[src/rtl/sd_read_arbiter.sv]
// Shares the single SD block reader between the MP3 stream (port A, priority)
// and the asset loader (port B), sequencing request/ack/busy/done per read.
module sd_read_arbiter #(
  parameter int MAX_A_BURST = 4,
  parameter int ACK_TIMEOUT = 1000
) (
  input  logic        CLK,
  input  logic        RESET,
  input  logic        SD_HAS_INITIALIZED,
  input  logic        SD_IS_READING,
  output logic        SD_TO_READ,
  output logic [31:0] SD_READ_ADDRESS,
  input  logic        REQ_A,
  input  logic        REQ_B,
  input  logic [31:0] ADDR_A,
  input  logic [31:0] ADDR_B,
  output logic        GRANT_A,
  output logic        GRANT_B,
  output logic        BUSY_A,
  output logic        BUSY_B,
  output logic        DONE_A,
  output logic        DONE_B,
  output logic        ERR_A,
  output logic        ERR_B
);

  typedef enum logic [2:0] {
    ST_WAIT_INIT,
    ST_IDLE,
    ST_ISSUE,
    ST_BUSY,
    ST_DONE
  } state_t;

  localparam logic [3:0]  BURST_MAX    = 4'(MAX_A_BURST);
  localparam logic [15:0] TIMEOUT_LAST = 16'(ACK_TIMEOUT - 1);

  state_t      state, state_n;
  logic        owner_b, owner_b_n;
  logic [3:0]  burst_cnt, burst_cnt_n;
  logic [15:0] timeout_cnt, timeout_cnt_n;
  logic        to_read_n;
  logic [31:0] addr_n;
  logic        grant_a_n, grant_b_n;
  logic        busy_a_n, busy_b_n;
  logic        done_a_n, done_b_n;
  logic        err_a_n, err_b_n;
  logic        pick_a;

  // A wins unless B is waiting and A has used up its burst allowance.
  assign pick_a = REQ_A && (!REQ_B || (burst_cnt != BURST_MAX));

  always_comb begin
    state_n       = state;
    owner_b_n     = owner_b;
    burst_cnt_n   = burst_cnt;
    timeout_cnt_n = timeout_cnt;
    to_read_n     = 1'b0;
    addr_n        = SD_READ_ADDRESS;
    grant_a_n     = 1'b0;
    grant_b_n     = 1'b0;
    busy_a_n      = BUSY_A;
    busy_b_n      = BUSY_B;
    done_a_n      = 1'b0;
    done_b_n      = 1'b0;
    err_a_n       = 1'b0;
    err_b_n       = 1'b0;

    unique case (state)
      ST_WAIT_INIT: begin
        busy_a_n = 1'b0;
        busy_b_n = 1'b0;
        if (SD_HAS_INITIALIZED) begin
          state_n = ST_IDLE;
        end
      end

      ST_IDLE: begin
        busy_a_n      = 1'b0;
        busy_b_n      = 1'b0;
        timeout_cnt_n = 16'd0;
        if (pick_a) begin
          grant_a_n   = 1'b1;
          busy_a_n    = 1'b1;
          addr_n      = ADDR_A;
          owner_b_n   = 1'b0;
          burst_cnt_n = REQ_B ? burst_cnt + 4'd1 : 4'd0;
          state_n     = ST_ISSUE;
        end else if (REQ_B) begin
          grant_b_n   = 1'b1;
          busy_b_n    = 1'b1;
          addr_n      = ADDR_B;
          owner_b_n   = 1'b1;
          burst_cnt_n = 4'd0;
          state_n     = ST_ISSUE;
        end
      end

      ST_ISSUE: begin
        if (SD_IS_READING) begin
          state_n = ST_BUSY;
        end else if (timeout_cnt == TIMEOUT_LAST) begin
          err_a_n = !owner_b;
          err_b_n = owner_b;
          state_n = ST_IDLE;
        end else begin
          to_read_n     = 1'b1;
          timeout_cnt_n = timeout_cnt + 16'd1;
        end
      end

      ST_BUSY: begin
        if (!SD_IS_READING) begin
          done_a_n = !owner_b;
          done_b_n = owner_b;
          state_n  = ST_DONE;
        end
      end

      ST_DONE: begin
        busy_a_n = 1'b0;
        busy_b_n = 1'b0;
        state_n  = ST_IDLE;
      end

      default: begin
        state_n = ST_WAIT_INIT;
      end
    endcase
  end

  // Every output is a flop so clients see clean pulses.
  always_ff @(posedge CLK) begin
    if (RESET) begin
      state           <= ST_WAIT_INIT;
      owner_b         <= 1'b0;
      burst_cnt       <= 4'd0;
      timeout_cnt     <= 16'd0;
      SD_TO_READ      <= 1'b0;
      SD_READ_ADDRESS <= 32'd0;
      GRANT_A         <= 1'b0;
      GRANT_B         <= 1'b0;
      BUSY_A          <= 1'b0;
      BUSY_B          <= 1'b0;
      DONE_A          <= 1'b0;
      DONE_B          <= 1'b0;
      ERR_A           <= 1'b0;
      ERR_B           <= 1'b0;
    end else begin
      state           <= state_n;
      owner_b         <= owner_b_n;
      burst_cnt       <= burst_cnt_n;
      timeout_cnt     <= timeout_cnt_n;
      SD_TO_READ      <= to_read_n;
      SD_READ_ADDRESS <= addr_n;
      GRANT_A         <= grant_a_n;
      GRANT_B         <= grant_b_n;
      BUSY_A          <= busy_a_n;
      BUSY_B          <= busy_b_n;
      DONE_A          <= done_a_n;
      DONE_B          <= done_b_n;
      ERR_A           <= err_a_n;
      ERR_B           <= err_b_n;
    end
  end

endmodule
[config.mk]
export PLATFORM = asap7
export DESIGN_NAME = sd_read_arbiter
export DESIGN_NICKNAME = d
export VERILOG_FILES = /design/src/rtl/sd_read_arbiter.sv
export SDC_FILE = /design/constraint.sdc
export NUM_CORES = 1
export LEC_CHECK = 0
export CORE_ASPECT_RATIO = 0.75
export CORE_MARGIN = 2
export CORE_UTILIZATION = 40
export CORNER = TC
export DETAILED_ROUTE_END_ITERATION = 16
export DONT_BUFFER_PORTS = 1
export HOLD_SLACK_MARGIN = 6.0
export SETUP_SLACK_MARGIN = 15.0
export SKIP_LAST_GASP = 1
export SLEW_MARGIN = 5
export SYNTH_ARGS = -nofsm -noshare
export SYNTH_HDL_FRONTEND = slang
export SYNTH_SLANG_ARGS = --single-unit
[constraint.sdc]
# times in ps, capacitances in fF
create_clock -name CLK -period 400 [get_ports CLK]
set_input_delay 100 -clock CLK [delete_from_list [all_inputs] [get_ports CLK]]
set_output_delay 100 -clock CLK [all_outputs]
set_load 1 [all_outputs]
Word-level counts from Yosys, hierarchy flattened
Index checks and enable logic that the tools add are counted.

Add/subtract/negate cells: 2. Equal/unequal tests: 12. Multiplexer cells: 23. Bitwise operators: 4. Reductions and logical operators: 16.

Operators with widths (count): $mux W32 (2); $mux W16 (2); $pmux W16 S2 (1); $mux W3 (6); $add A16 B1 Y16 const B (1); $eq A16 B10 Y1 const B (1); $pmux W3 S5 (1); $mux W4 (3); $ne A2 B2 Y1 const B (4); $eq A3 B2 Y1 const B (2); $mux W1 (6); $ne A3 B3 Y1 const B (2); $reduce_bool A2 Y1 (3); $reduce_or A3 Y1 (2); $add A4 B1 Y4 const B (1); $ne A4 B3 Y1 const B (1); $not A1 Y1 (4); $pmux W1 S2 (2); $reduce_and A4 Y1 (1); $reduce_or A2 Y1 (2); $reduce_or A4 Y1 (1); $eq A3 B1 Y1 const B (1); $eq A3 B3 Y1 const B (1); $logic_not A3 Y1 (1); 5 further kinds (6).

Register bits after elaboration: 65. Bits of input ports: 70. Logic and storage cells: 71.

Depth between registers and ports, before layout
Gate-level depths: netlist of run 1.

Depth after elaboration: 5. Depth in mapped cells: 8. Depth with buffers taken out: 5.

Worst setup path before layout of run 1
Ideal clock, no wire load.

Path kind: input to register. Start: input REQ_B. End: register SD_READ_ADDRESS[0]. Setup time: 18.0 ps. Data arrival time: 294.3 ps. Required time: 382.0 ps. Setup slack: 87.8 ps. Cell stages on the path: 7. Cell sequence: INVx1 > OR5x1 > BUFx2 > NAND2x1 > BUFx2 > AO21x1 > OA21x2.

Longest elaborated chain between the ends: 5.

Ends and longest elaborated chain: from (decl) (RTL line 14) `input logic REQ_B,`; $logic_not A1 Y1 (RTL line 51) `assign pick_a = REQ_A && (!REQ_B || (burst_cnt != BURST_MAX));`; $logic_or A1 B1 Y1 (RTL line 51); $logic_and A1 B1 Y1 (RTL line 51); $reduce_bool A2 Y1 (no source line); $reduce_and A2 Y1 (no source line); to (signal assigned) (RTL line 155) `SD_READ_ADDRESS <= addr_n;`; to (decl) (RTL line 12) `output logic [31:0] SD_READ_ADDRESS,`.

Several ways; a longest one is shown, not always the timed one. A chain may end at the register's enable or synchronous reset.

Final worst setup path of run 1
Start: register timeout_cnt[0]. End: register timeout_cnt[15].

Longest elaborated chain between the ends: 4.

Ends and longest elaborated chain: from (decl) (RTL line 41) `logic [15:0] timeout_cnt, timeout_cnt_n;`; from (signal assigned) (RTL line 153) `timeout_cnt <= timeout_cnt_n;`; $add A16 B1 Y16 (RTL line 108) `timeout_cnt_n = timeout_cnt + 16'd1;`; $mux W16 (RTL line 102) `end else if (timeout_cnt == TIMEOUT_LAST) begin`; $mux W16 (RTL line 100) `if (SD_IS_READING) begin`; $pmux W16 S2 (RTL line 69) `unique case (state)`.

Several ways; a longest one is shown, not always the timed one. The select of a mux whose other input is x is not followed.

==> flow_metrics.py, run 1 <==
metrics = {
    "sta": {
        "finalSetupViolCount": 0,
        "post-route-period-util_pct": 81.2,
        "rsz0062_at_grt": "no",
        "fin_skew_ps": 4.51,
        "setup_tns_ps": 0,
        "drv_slew": 0,
        "fmax_mhz": 3080,
        "finalCriticalPeriod_ps": 325,
        "worst_slew_pin_slew_ps": 109,
        "hold_viol": 0,
        "slew_headroom_pct": 66.0,
    },
    "routing": {
        "drc_errors": 0,
        "routed_wl_mm": 1.12,
        "via_count": 3524,
        "vias_per_cell": 7.48,
        "wire_per_inst_um": 2.38,
        "ant_nets": 0,
        "drtPass1Iterations": 5,
        "drtIter0Drc": 67,
    },
    "cts": {
        "cts_buffers": 9,
        "clock_latency_ps": 63,
        "cts-hold-fix-buffers": 0,
        "htree_num_levels": 3,
        "cts_root_buf": "BUFx4",
        "clock-sinks": 65,
        "postCtsSetupRepairBufs": 0,
        "cts_buffer_depth": 2,
        "cts_tree": "done",
        "path_clk_slew_ps": 24,
        "ctsResizeCount": 0,
    },
    "place": {
        "placed_area_um2": 49.4,
        "place_hpwl_um": 841,
        "gp_congestion": 0.532,
        "place.port_buffers": 0,
        "place_inst": 455,
    },
    "power_and_ir_drop": {
        "leakage_nw": 45.9,
        "power.density_nw_per_um2": 9440,
        "peakVddDrop_uv": 2240,
        "totalPowerFinal_w": 0.000486,
    },
    "critical_path": {
        "end_kind": "flop",
        "worst-path-buf-inv": 0,
        "cpMostUsedCell": "OR4x1",
        "required_ps": 452,
        "path_class": "reg -> reg",
        "start_kind": "flop",
        "cp.arrival_ps": 377,
        "crit_chain": "OR5x1 > OR3x1 > OR4x1 > OR4x1 > OAI21x1",
        "crit_path_max_incr_delay_ps": 73,
        "cp_top_family": "simple AND/OR/NAND/NOR gates",
        "crit_fanout": 8,
        "slowest_stage": "DFFHQNx1",
    },
    "layout": {
        "drive_gt1_share_pct": 29.8,
        "num-nets-final": 468,
        "final_cell_area_um2": 51.5,
        "areaGrowthSynthToFinish_pct": 4.93,
        "diodes": 0,
        "final_cells": 471,
    },
    "die": {
        "die_w_um": 16.8,
        "die_h_um": 13.6,
        "core-area_um2": 116,
        "row_count": 34,
        "die-area_um2": 228,
        "initial_utilization_pct": 42.1,
        "io_pins": 111,
    },
    "worst_hold_path": {
        "min_path_type": "in -> reg",
    },
    "grt": {
        "grt_start_max_net_pins": 38,
        "grt_pass1_wl_mm": 1.72,
        "track_usage_pct": 5.91,
        "grt_pass1_vias": 3117,
        "overflow": 0,
    },
    "synth": {
        "ys_dominant_reg_cell": "DFFHQNx1",
        "yosysWarnings": 1,
        "synth-seq-cells": 65,
        "syn_area_per_cell_um2": 0.120,
        "ys_types": 27,
        "synth_cells": 410,
        "yosysSeqAreaShare_pct": 38.6,
        "synthesis.area_um2": 49.1,
        "async_flop_share_pct": 0,
        "synth_nets": 480,
    },
    "run": {
        "max_cap_violations": 0,
    },
    "status": {
        "status": "completed",
    },
}
## worst reg2reg max path, stage by stage, from the launching register on
cell and delay [ps]:
DFFHQNx1 73, OR5x1 70, OR3x1 57, OR4x1 58
OR4x1 46, OAI21x1 10
## per-layer routing
metal | wire [um] | vias to the layer above | track usage, % | part of all wire (%)
M1 | - | 1381 | - | -
M2 | 474 | 1819 | 13.6 | 42
M3 | 427 | 265 | 9.21 | 38
M4 | 170 | 59 | 4.15 | 15
M5 | 52 | 0 | 2.36 | 4.6
M6 | 0 | 0 | 0 | 0
M7 | 0 | - | 0 | 0
## registers in the layout, summed over array words and instances (netlist names), 3 cells and up
name,cells
SD_READ_ADDRESS,32
burst_cnt,4
state,3
timeout_cnt,16
## worst paths after layout
path / depth (start not counted) / slack (ps) / startpoint / endpoint
worst min-delay path: 1 / 35 / REQ_B / GRANT_B
worst min register to register: 1 / 56 / timeout_cnt[9] / timeout_cnt[9]
worst max register to register: 5 / 75 / timeout_cnt[0] / timeout_cnt[15]
worst max-delay path: 5 / 75 / timeout_cnt[0] / timeout_cnt[15]
## where the power goes
part	internal [W]	switching [W]
registers	0.000218	0.00000596
logic	0.0000485	0.0000528
clock network	0.0000854	0.0000758
## through the flow
stage | hold WS (ps) | utilization [%] | setup slack (ps)
floorplan | 53.0 | - | 87.8
global placement | 55.7 | 42.4 | 77.0
detailed placement | 55.5 | 42.4 | 73.5
CTS | 32.0 | 44.2 | 75.7
global route | 31.0 | 44.2 | 64.8
finish | 34.8 | 44.2 | 75.2
## Yosys cell counts, drive strengths merged (7+ instances only)
library cell	number	area (um2)
DFFHQN	65	19.0
OR3	15	1.31
AO21	40	3.50
BUF	30	2.27
NOR2	9	0.787
AND2	11	0.962
AND4	7	0.714
INV	56	2.45
OA21	73	7.45
NAND2	16	1.40
AND3	41	3.59
OAI21	7	0.816
## cell usage in the layout (no fill, tap or decap), types with 2 or more instances in the layout
cell	synthesis	layout
AND2x2	11	11
AND3x1	41	41
AND4x1	7	7
AND5x1	2	2
AO21x1	40	40
AOI21x1	3	3
AOI22x1	5	5
BUFx3	1	6
BUFx4	0	9
DFFHQNx1	65	65
INVx1	56	56
INVx3	0	2
NAND2x1	16	16
NAND3x1	3	3
NOR2x1	9	9
OA211x2	4	4
OA21x2	73	73
OAI21x1	7	7
OAI22x1	2	2
OR2x2	6	6
OR3x1	15	15
OR4x1	6	6
OR5x1	5	5
## area by class of cell
| cell class | instances | area (um2) |
|---|---|---|
| tap | 68 | 1.98 |
| fill | 602 | 65.0 |
| multi-input combinational | 259 | 25.4 |
| timing repair buffer | 7 | 0.671 |
| inverter | 56 | 2.45 |
| clock buffer | 12 | 1.68 |
| clock inverter | 4 | 0.365 |
| sequential | 65 | 19.0 |
## cells by family (layout without fill, tap and decap cells)
logic type | count (synthesis) | count (layout) | synth area share, %
AND/OR/NAND/NOR | 121 | 121 | 22.8
flip-flops | 65 | 65 | 38.6
AO/OA/AOI/OAI | 136 | 136 | 28.3
XOR/XNOR | 2 | 2 | 0.654
buffers and inverters | 86 | 79 | 9.63
Power figures use the tool's default switching activity.
==> run 2, diff against run 1 <==
Settings changed: ABC_AREA set to 1.
Clock period 400 ps to 300 ps, I/O delays scaled along.
==> run 2 against run 1 <==
  * Hold slack worse by 22 ps
  * Via count up 8.3%
  * Total power up 100%
  * Critical path depth up 3
  * Sequential power up 62%
  * First-iteration DRC count up 39%
  * Sequential share of layout area down 5.6 points
  * Clock skew up 0.77 ps
  * Clock power up 44%
  * Worst setup slack worse by 50 ps
  * Global-route usage up 0.18 points
==> flow_metrics.py, run 2 <==
metrics = {
    "status": {
        "status": "completed",
    },
    "synth": {
        "yosysSeqAreaShare_pct": 33.5,
        "yosys.area_share.xor_xnor_pct": 0.851,
        "synth_top_area_cell": "DFFHQNx1",
        "yosysWarnings": 1,
        "synth_comb_area_leader": "simple AND/OR/NAND/NOR gates",
        "synth.top_cell.area_share_pct": 33.5,
        "ys_types": 29,
        "synth_area_leaders": "DFFHQNx1 (34%), OA21x2 (13%), AND2x2 (6.8%), NOR2x1 (5.7%), AO21x1 (5.6%)",
        "synth_cells": 473,
        "syn_area_per_cell_um2": 0.120,
        "synth_nets": 543,
        "synth-simple-area-share_pct": 28.9,
        "synth-seq-cells": 65,
        "synth_compound_area_share_pct": 27.1,
        "synthesis.area_um2": 56.5,
        "async_flop_share_pct": 0,
        "post-synth-top-count-cell": "OA21x2",
        "ys_top_cells_by_count": "OA21x2 (70), INVx1 (68), DFFHQNx1 (65)",
        "ys_dominant_reg_cell": "DFFHQNx1",
        "synthAdderAreaFrac_pct": 0,
    },
    "place": {
        "gp_congestion": 0.545,
        "place_hpwl_um": 998,
        "place.port_buffers": 0,
    },
    "power_and_ir_drop": {
        "seqPwrFrac_pct": 37.3,
        "peakVddDrop_uv": 3770,
        "combinationalPowerShare_pct": 38.8,
        "leakage_nw": 55.2,
        "power.density_nw_per_um2": 16000,
        "power.switching_w": 0.000323,
        "p_int_w": 0.000647,
        "swShare_pct": 33.3,
        "pwr-share-clk_pct": 23.9,
    },
    "sta": {
        "hold_ws_ps": 12.8,
        "setup_tns_ps": 0,
        "slew_headroom_pct": 63.7,
        "rsz0062_at_grt": "no",
        "hold_viol": 0,
        "fmax_mhz": 3640,
        "finalSetupViolCount": 0,
        "drv_slew": 0,
        "finalCriticalPeriod_ps": 275,
        "worst_slew_pin_slew_ps": 116,
        "fin_skew_ps": 5.28,
        "post-route-period-util_pct": 91.6,
    },
    "die": {
        "die_w_um": 17.7,
        "die-area_um2": 253,
        "die_h_um": 14.3,
        "io_pins": 111,
        "initial_utilization_pct": 41.4,
        "core-area_um2": 136,
        "row_count": 37,
    },
    "layout": {
        "num-nets-final": 551,
        "reg.largest.list": "SD_READ_ADDRESS x32, timeout_cnt x16, burst_cnt x4",
        "areaGrowthSynthToFinish_pct": 7.25,
        "largest_reg_flops": 32,
        "diodes": 0,
        "drive_gt1_share_pct": 36.6,
        "layout_common_cells": "OA21x2 (70), INVx1 (68), DFFHQNx1 (65)",
        "regMostFlops": "SD_READ_ADDRESS",
        "final_common_cell": "OA21x2",
    },
    "routing": {
        "drtIter0Drc": 93,
        "vias_per_cell": 6.81,
        "ant_nets": 0,
        "via_count": 3815,
        "drtPass1Iterations": 4,
        "drc_errors": 0,
        "routed_wl_mm": 1.27,
        "wire_per_inst_um": 2.26,
    },
    "cts": {
        "cts_buffer_depth": 2,
        "cts_tree": "done",
        "clock-sinks": 65,
        "clock_latency_ps": 65,
        "path_clk_slew_ps": 24,
        "cts_buffers": 9,
        "htree_num_levels": 3,
        "cts_root_buf": "BUFx4",
    },
    "critical_path": {
        "required_ps": 350,
        "crit_fanout": 8,
        "path_class": "reg -> reg",
        "cp.arrival_ps": 325,
        "start_kind": "flop",
        "end_kind": "flop",
    },
    "grt": {
        "grt_pass1_vias": 3521,
        "track_usage_pct": 6.09,
        "overflow": 0,
        "grt_start_max_net_pins": 38,
        "grt_pass1_wl_mm": 1.93,
    },
    "run": {
        "max_cap_violations": 0,
    },
    "worst_hold_path": {
        "min_path_type": "in -> reg",
    },
}
[run 2: kinds of logic after synthesis]
logic type / Yosys count
DFF: 65
AOI/OAI and AO/OA: 148
xor gates and xnor gates: 3
and+or+nand+nor: 159
buffers and inverters: 98
[run 2: layer usage]
metal / routed length, um / track usage, % / part of all wire (%)
M2: 500 / 13.0 / 39
M4: 181 / 4.90 / 14
M5: 88 / 2.88 / 7.0
M6: 0 / 0 / 0
M7: 0 / 0 / 0
M3: 495 / 9.61 / 39
[run 2: through the flow]
step	util [%]	setup slack, ps	instances	area [um2]	total power, W
floorplan	-	28.4	473	56.5	0.000703
CTS	44.4	28.9	560	60.6	0.000979
detailed placement	42.8	29.1	543	58.4	0.000751
finish	44.4	25.1	560	60.6	0.000970
global route	44.4	16.4	560	60.6	0.00101
global placement	42.8	34.3	543	58.4	0.000751
[run 2: worst max-delay path: stages (launching register included)]
cell	delay, ps
DFFHQNx1	81
INVx1	38
NAND2x1	16
NOR2x1	13
NAND2x1	13
OAI21x1	24
BUFx3	38
AOI21x1	16
AOI21x1	16
[run 2: what timing repair did]
action                    CTS  global route
gates resized for setup     0             0
setup buffers               0             0
hold endpoints to repair   11             0
hold buffers                1             0
[run 2: final timing paths]
| path | endpoint | start | cells past startpoint | slack [ps] |
|---|---|---|---|---|
| worst max-delay path | timeout_cnt[8] | timeout_cnt[9] | 8 | 25 |
| worst min-delay path | GRANT_B | REQ_B | 1 | 13 |
| worst max register to register | timeout_cnt[8] | timeout_cnt[9] | 8 | 25 |
| worst min register to register | timeout_cnt[1] | timeout_cnt[1] | 1 | 58 |
[run 2: area by class of cell]
class | count | area, um2
Clock inverter | 2 | 0.146
Sequential cell | 65 | 19.0
Inverter | 74 | 3.34
Fill cell | 680 | 75.9
Timing Repair Buffer | 21 | 1.88
Multi-Input combinational cell | 310 | 32.1
Clock buffer | 14 | 2.04
Tap cell | 74 | 2.16
[run 2: power by group through the flow]
stage / Sequential [W] / Combinational [W] / Clock (W)
after global placement: 0.000374 / 0.000376 / 0
after floorplan: 0.000376 / 0.000327 / 0
after detailed placement: 0.000374 / 0.000377 / 0
after global routing: 0.000365 / 0.000398 / 0.000244
final: 0.000362 / 0.000376 / 0.000232
after CTS: 0.000362 / 0.000380 / 0.000236
==> run 3, diff against run 2 <==
Settings changed: CORE_UTILIZATION 40 to 30.
==> run 3 against run 2 <==
  * Clock power barely moved
  * Register-to-register slack improved by 4 ps
  * Clock skew fell by 1.3 ps
  * Critical path type unchanged
  * Largest power group unchanged
  * Highest routed layer unchanged
==> flow_metrics.py, run 3 (synthesis gave the netlist of run 2 again) <==
metrics = {
    "cts": {
        "cts_tree": "done",
        "postCtsSetupRepairBufs": 0,
        "htree_num_levels": 3,
        "cts_buffers": 9,
        "path_clk_slew_ps": 23,
        "cts_buffer_depth": 2,
        "clock-sinks": 65,
        "cts_root_buf": "BUFx4",
        "clock_latency_ps": 64,
    },
    "die": {
        "die_w_um": 19.9,
        "die_h_um": 15.9,
        "row_count": 43,
        "die-area_um2": 315,
        "io_pins": 111,
        "core-area_um2": 183,
        "initial_utilization_pct": 30.9,
    },
    "sta": {
        "hold_viol": 0,
        "drv_slew": 0,
        "setup_tns_ps": 0,
        "fin_skew_ps": 3.97,
        "rsz0062_at_grt": "no",
        "worst_slew_pin_slew_ps": 122,
        "finalSetupViolCount": 0,
        "slew_headroom_pct": 61.9,
        "fmax_mhz": 3690,
        "finalCriticalPeriod_ps": 271,
        "post-route-period-util_pct": 90.4,
    },
    "critical_path": {
        "r2r_slack_ps": 29,
        "end_kind": "flop",
        "reg2reg_depth": 8,
        "cp_top_family": "simple AND/OR/NAND/NOR gates",
        "cp.depth": 8,
        "crit_fanout": 8,
        "cp.arrival_ps": 320,
        "crit_chain": "NOR2x2 > INVx1 > NOR3x1 > NAND2x1 > OAI21x1 > BUFx3 > NAND3x1 > AOI21x1",
        "start_kind": "flop",
        "slowest_stage": "DFFHQNx1",
        "path_class": "reg -> reg",
        "crit_path_max_incr_delay_ps": 72,
        "worst-path-buf-inv": 2,
        "r2r-end": "timeout_cnt[9]",
        "required_ps": 349,
        "reg2reg_from": "timeout_cnt[6]",
    },
    "layout": {
        "diodes": 0,
        "num-nets-final": 554,
        "largest_reg_flops": 32,
        "regMostFlops": "SD_READ_ADDRESS",
        "areaGrowthSynthToFinish_pct": 8.41,
        "final_common_cell": "OA21x2",
        "layout_common_cells": "OA21x2 (70), INVx1 (68), DFFHQNx1 (65)",
        "drive_gt1_share_pct": 37.0,
        "reg.largest.list": "SD_READ_ADDRESS x32, timeout_cnt x16, burst_cnt x4",
    },
    "grt": {
        "overflow": 0,
        "grt_start_max_net_pins": 38,
        "track_usage_pct": 5.19,
        "grt_pass1_wl_mm": 2.01,
        "grt_pass1_vias": 3611,
    },
    "power_and_ir_drop": {
        "swShare_pct": 33.4,
        "pwr-share-clk_pct": 24.0,
        "leakage_nw": 55.9,
        "totalPowerFinal_w": 0.000971,
        "seqPwrFrac_pct": 37.4,
        "p_int_w": 0.000646,
        "power.density_nw_per_um2": 15800,
        "peakVddDrop_uv": 5830,
        "combinationalPowerShare_pct": 38.7,
        "power.switching_w": 0.000325,
    },
    "place": {
        "place.port_buffers": 0,
        "place_hpwl_mm": 1.05,
        "gp_congestion": 0.528,
    },
    "worst_hold_path": {
        "min_path_type": "in -> reg",
        "holdPathEnd": "burst_cnt[0]",
        "holdPathStages": 2,
        "worstHoldStart": "REQ_B",
    },
    "routing": {
        "drtPass1Iterations": 4,
        "via_count": 3844,
        "ant_nets": 0,
        "wire_per_inst_um": 2.36,
        "drc_errors": 0,
        "drtIter0Drc": 50,
        "vias_per_cell": 6.69,
        "routed_wl_mm": 1.36,
    },
    "run": {
        "max_cap_violations": 0,
    },
    "status": {
        "status": "completed",
    },
}
## run 3: cell types whose count changed in the layout (fill, tap and decap cells not counted)
cell | previous run | this run
BUFx2 | 2 | 4
BUFx6f | 1 | 2
INVx3 | 3 | 2
INVx4 | 0 | 1
## run 3: through the flow
stage	hold slack, ps	worst slack [ps]	util, %	area [um2]	cells
2_1_floorplan	56.2	28.4	-	56.5	473
3_3_place_gp	57.2	32.9	32.2	58.9	556
3_5_place_dp	59.4	29.1	32.2	58.9	556
4_1_cts	8.37	28.2	33.4	61.2	574
5_1_grt	9.63	15.4	33.5	61.3	575
6_report	15.7	28.8	33.5	61.3	575
## run 3: worst max-delay path by stage
stage / from / to / slack [ps]
after global placement: timeout_cnt[6] / timeout_cnt[8] / 33
after global routing: timeout_cnt[6] / timeout_cnt[8] / 15
final: timeout_cnt[6] / timeout_cnt[9] / 29
after floorplan: timeout_cnt[11] / timeout_cnt[13] / 28
after detailed placement: state[2] / owner_b / 29
after CTS: state[2] / burst_cnt[0] / 28
## run 3: layout make-up
class,instances,area (um2)
multi-input combinational,310,32.1
timing repair buffer,24,2.17
sequential,65,19.0
clock buffer,14,2.04
fill,844,122
inverter,74,3.35
tap,86,2.51
clock inverter,2,0.146
## run 3: worst register-to-register path, stage by stage, from the launching register on
cell	delay, ps
DFFHQNx1	72
NOR2x2	32
INVx1	24
NOR3x1	16
NAND2x1	17
OAI21x1	26
BUFx3	38
NAND3x1	19
AOI21x1	13
## run 3: repair_timing
action                                  in CTS  in global routing
endpoints found under the setup margin       0                  3
gates resized for setup                      0                  1
hold endpoints to repair                    10                  1
hold buffers                                 2                  1
## run 3: power groups by stage
stage          combinational [W]  clock [W]  sequential [W]
6_report                0.000375   0.000233        0.000363
5_1_grt                 0.000399   0.000245        0.000365
4_1_cts                 0.000381   0.000237        0.000363
3_5_place_dp            0.000377          0        0.000375
3_3_place_gp            0.000375          0        0.000375
2_1_floorplan           0.000327          0        0.000376
## run 3: routing by layer
layer	vias up	global-route usage, %	routed length (um)
M5	0	2.96	129
M3	218	8.20	512
M4	68	2.92	161
M2	2035	11.8	555
M7	-	0	0
M1	1523	-	-
M6	0	0	0
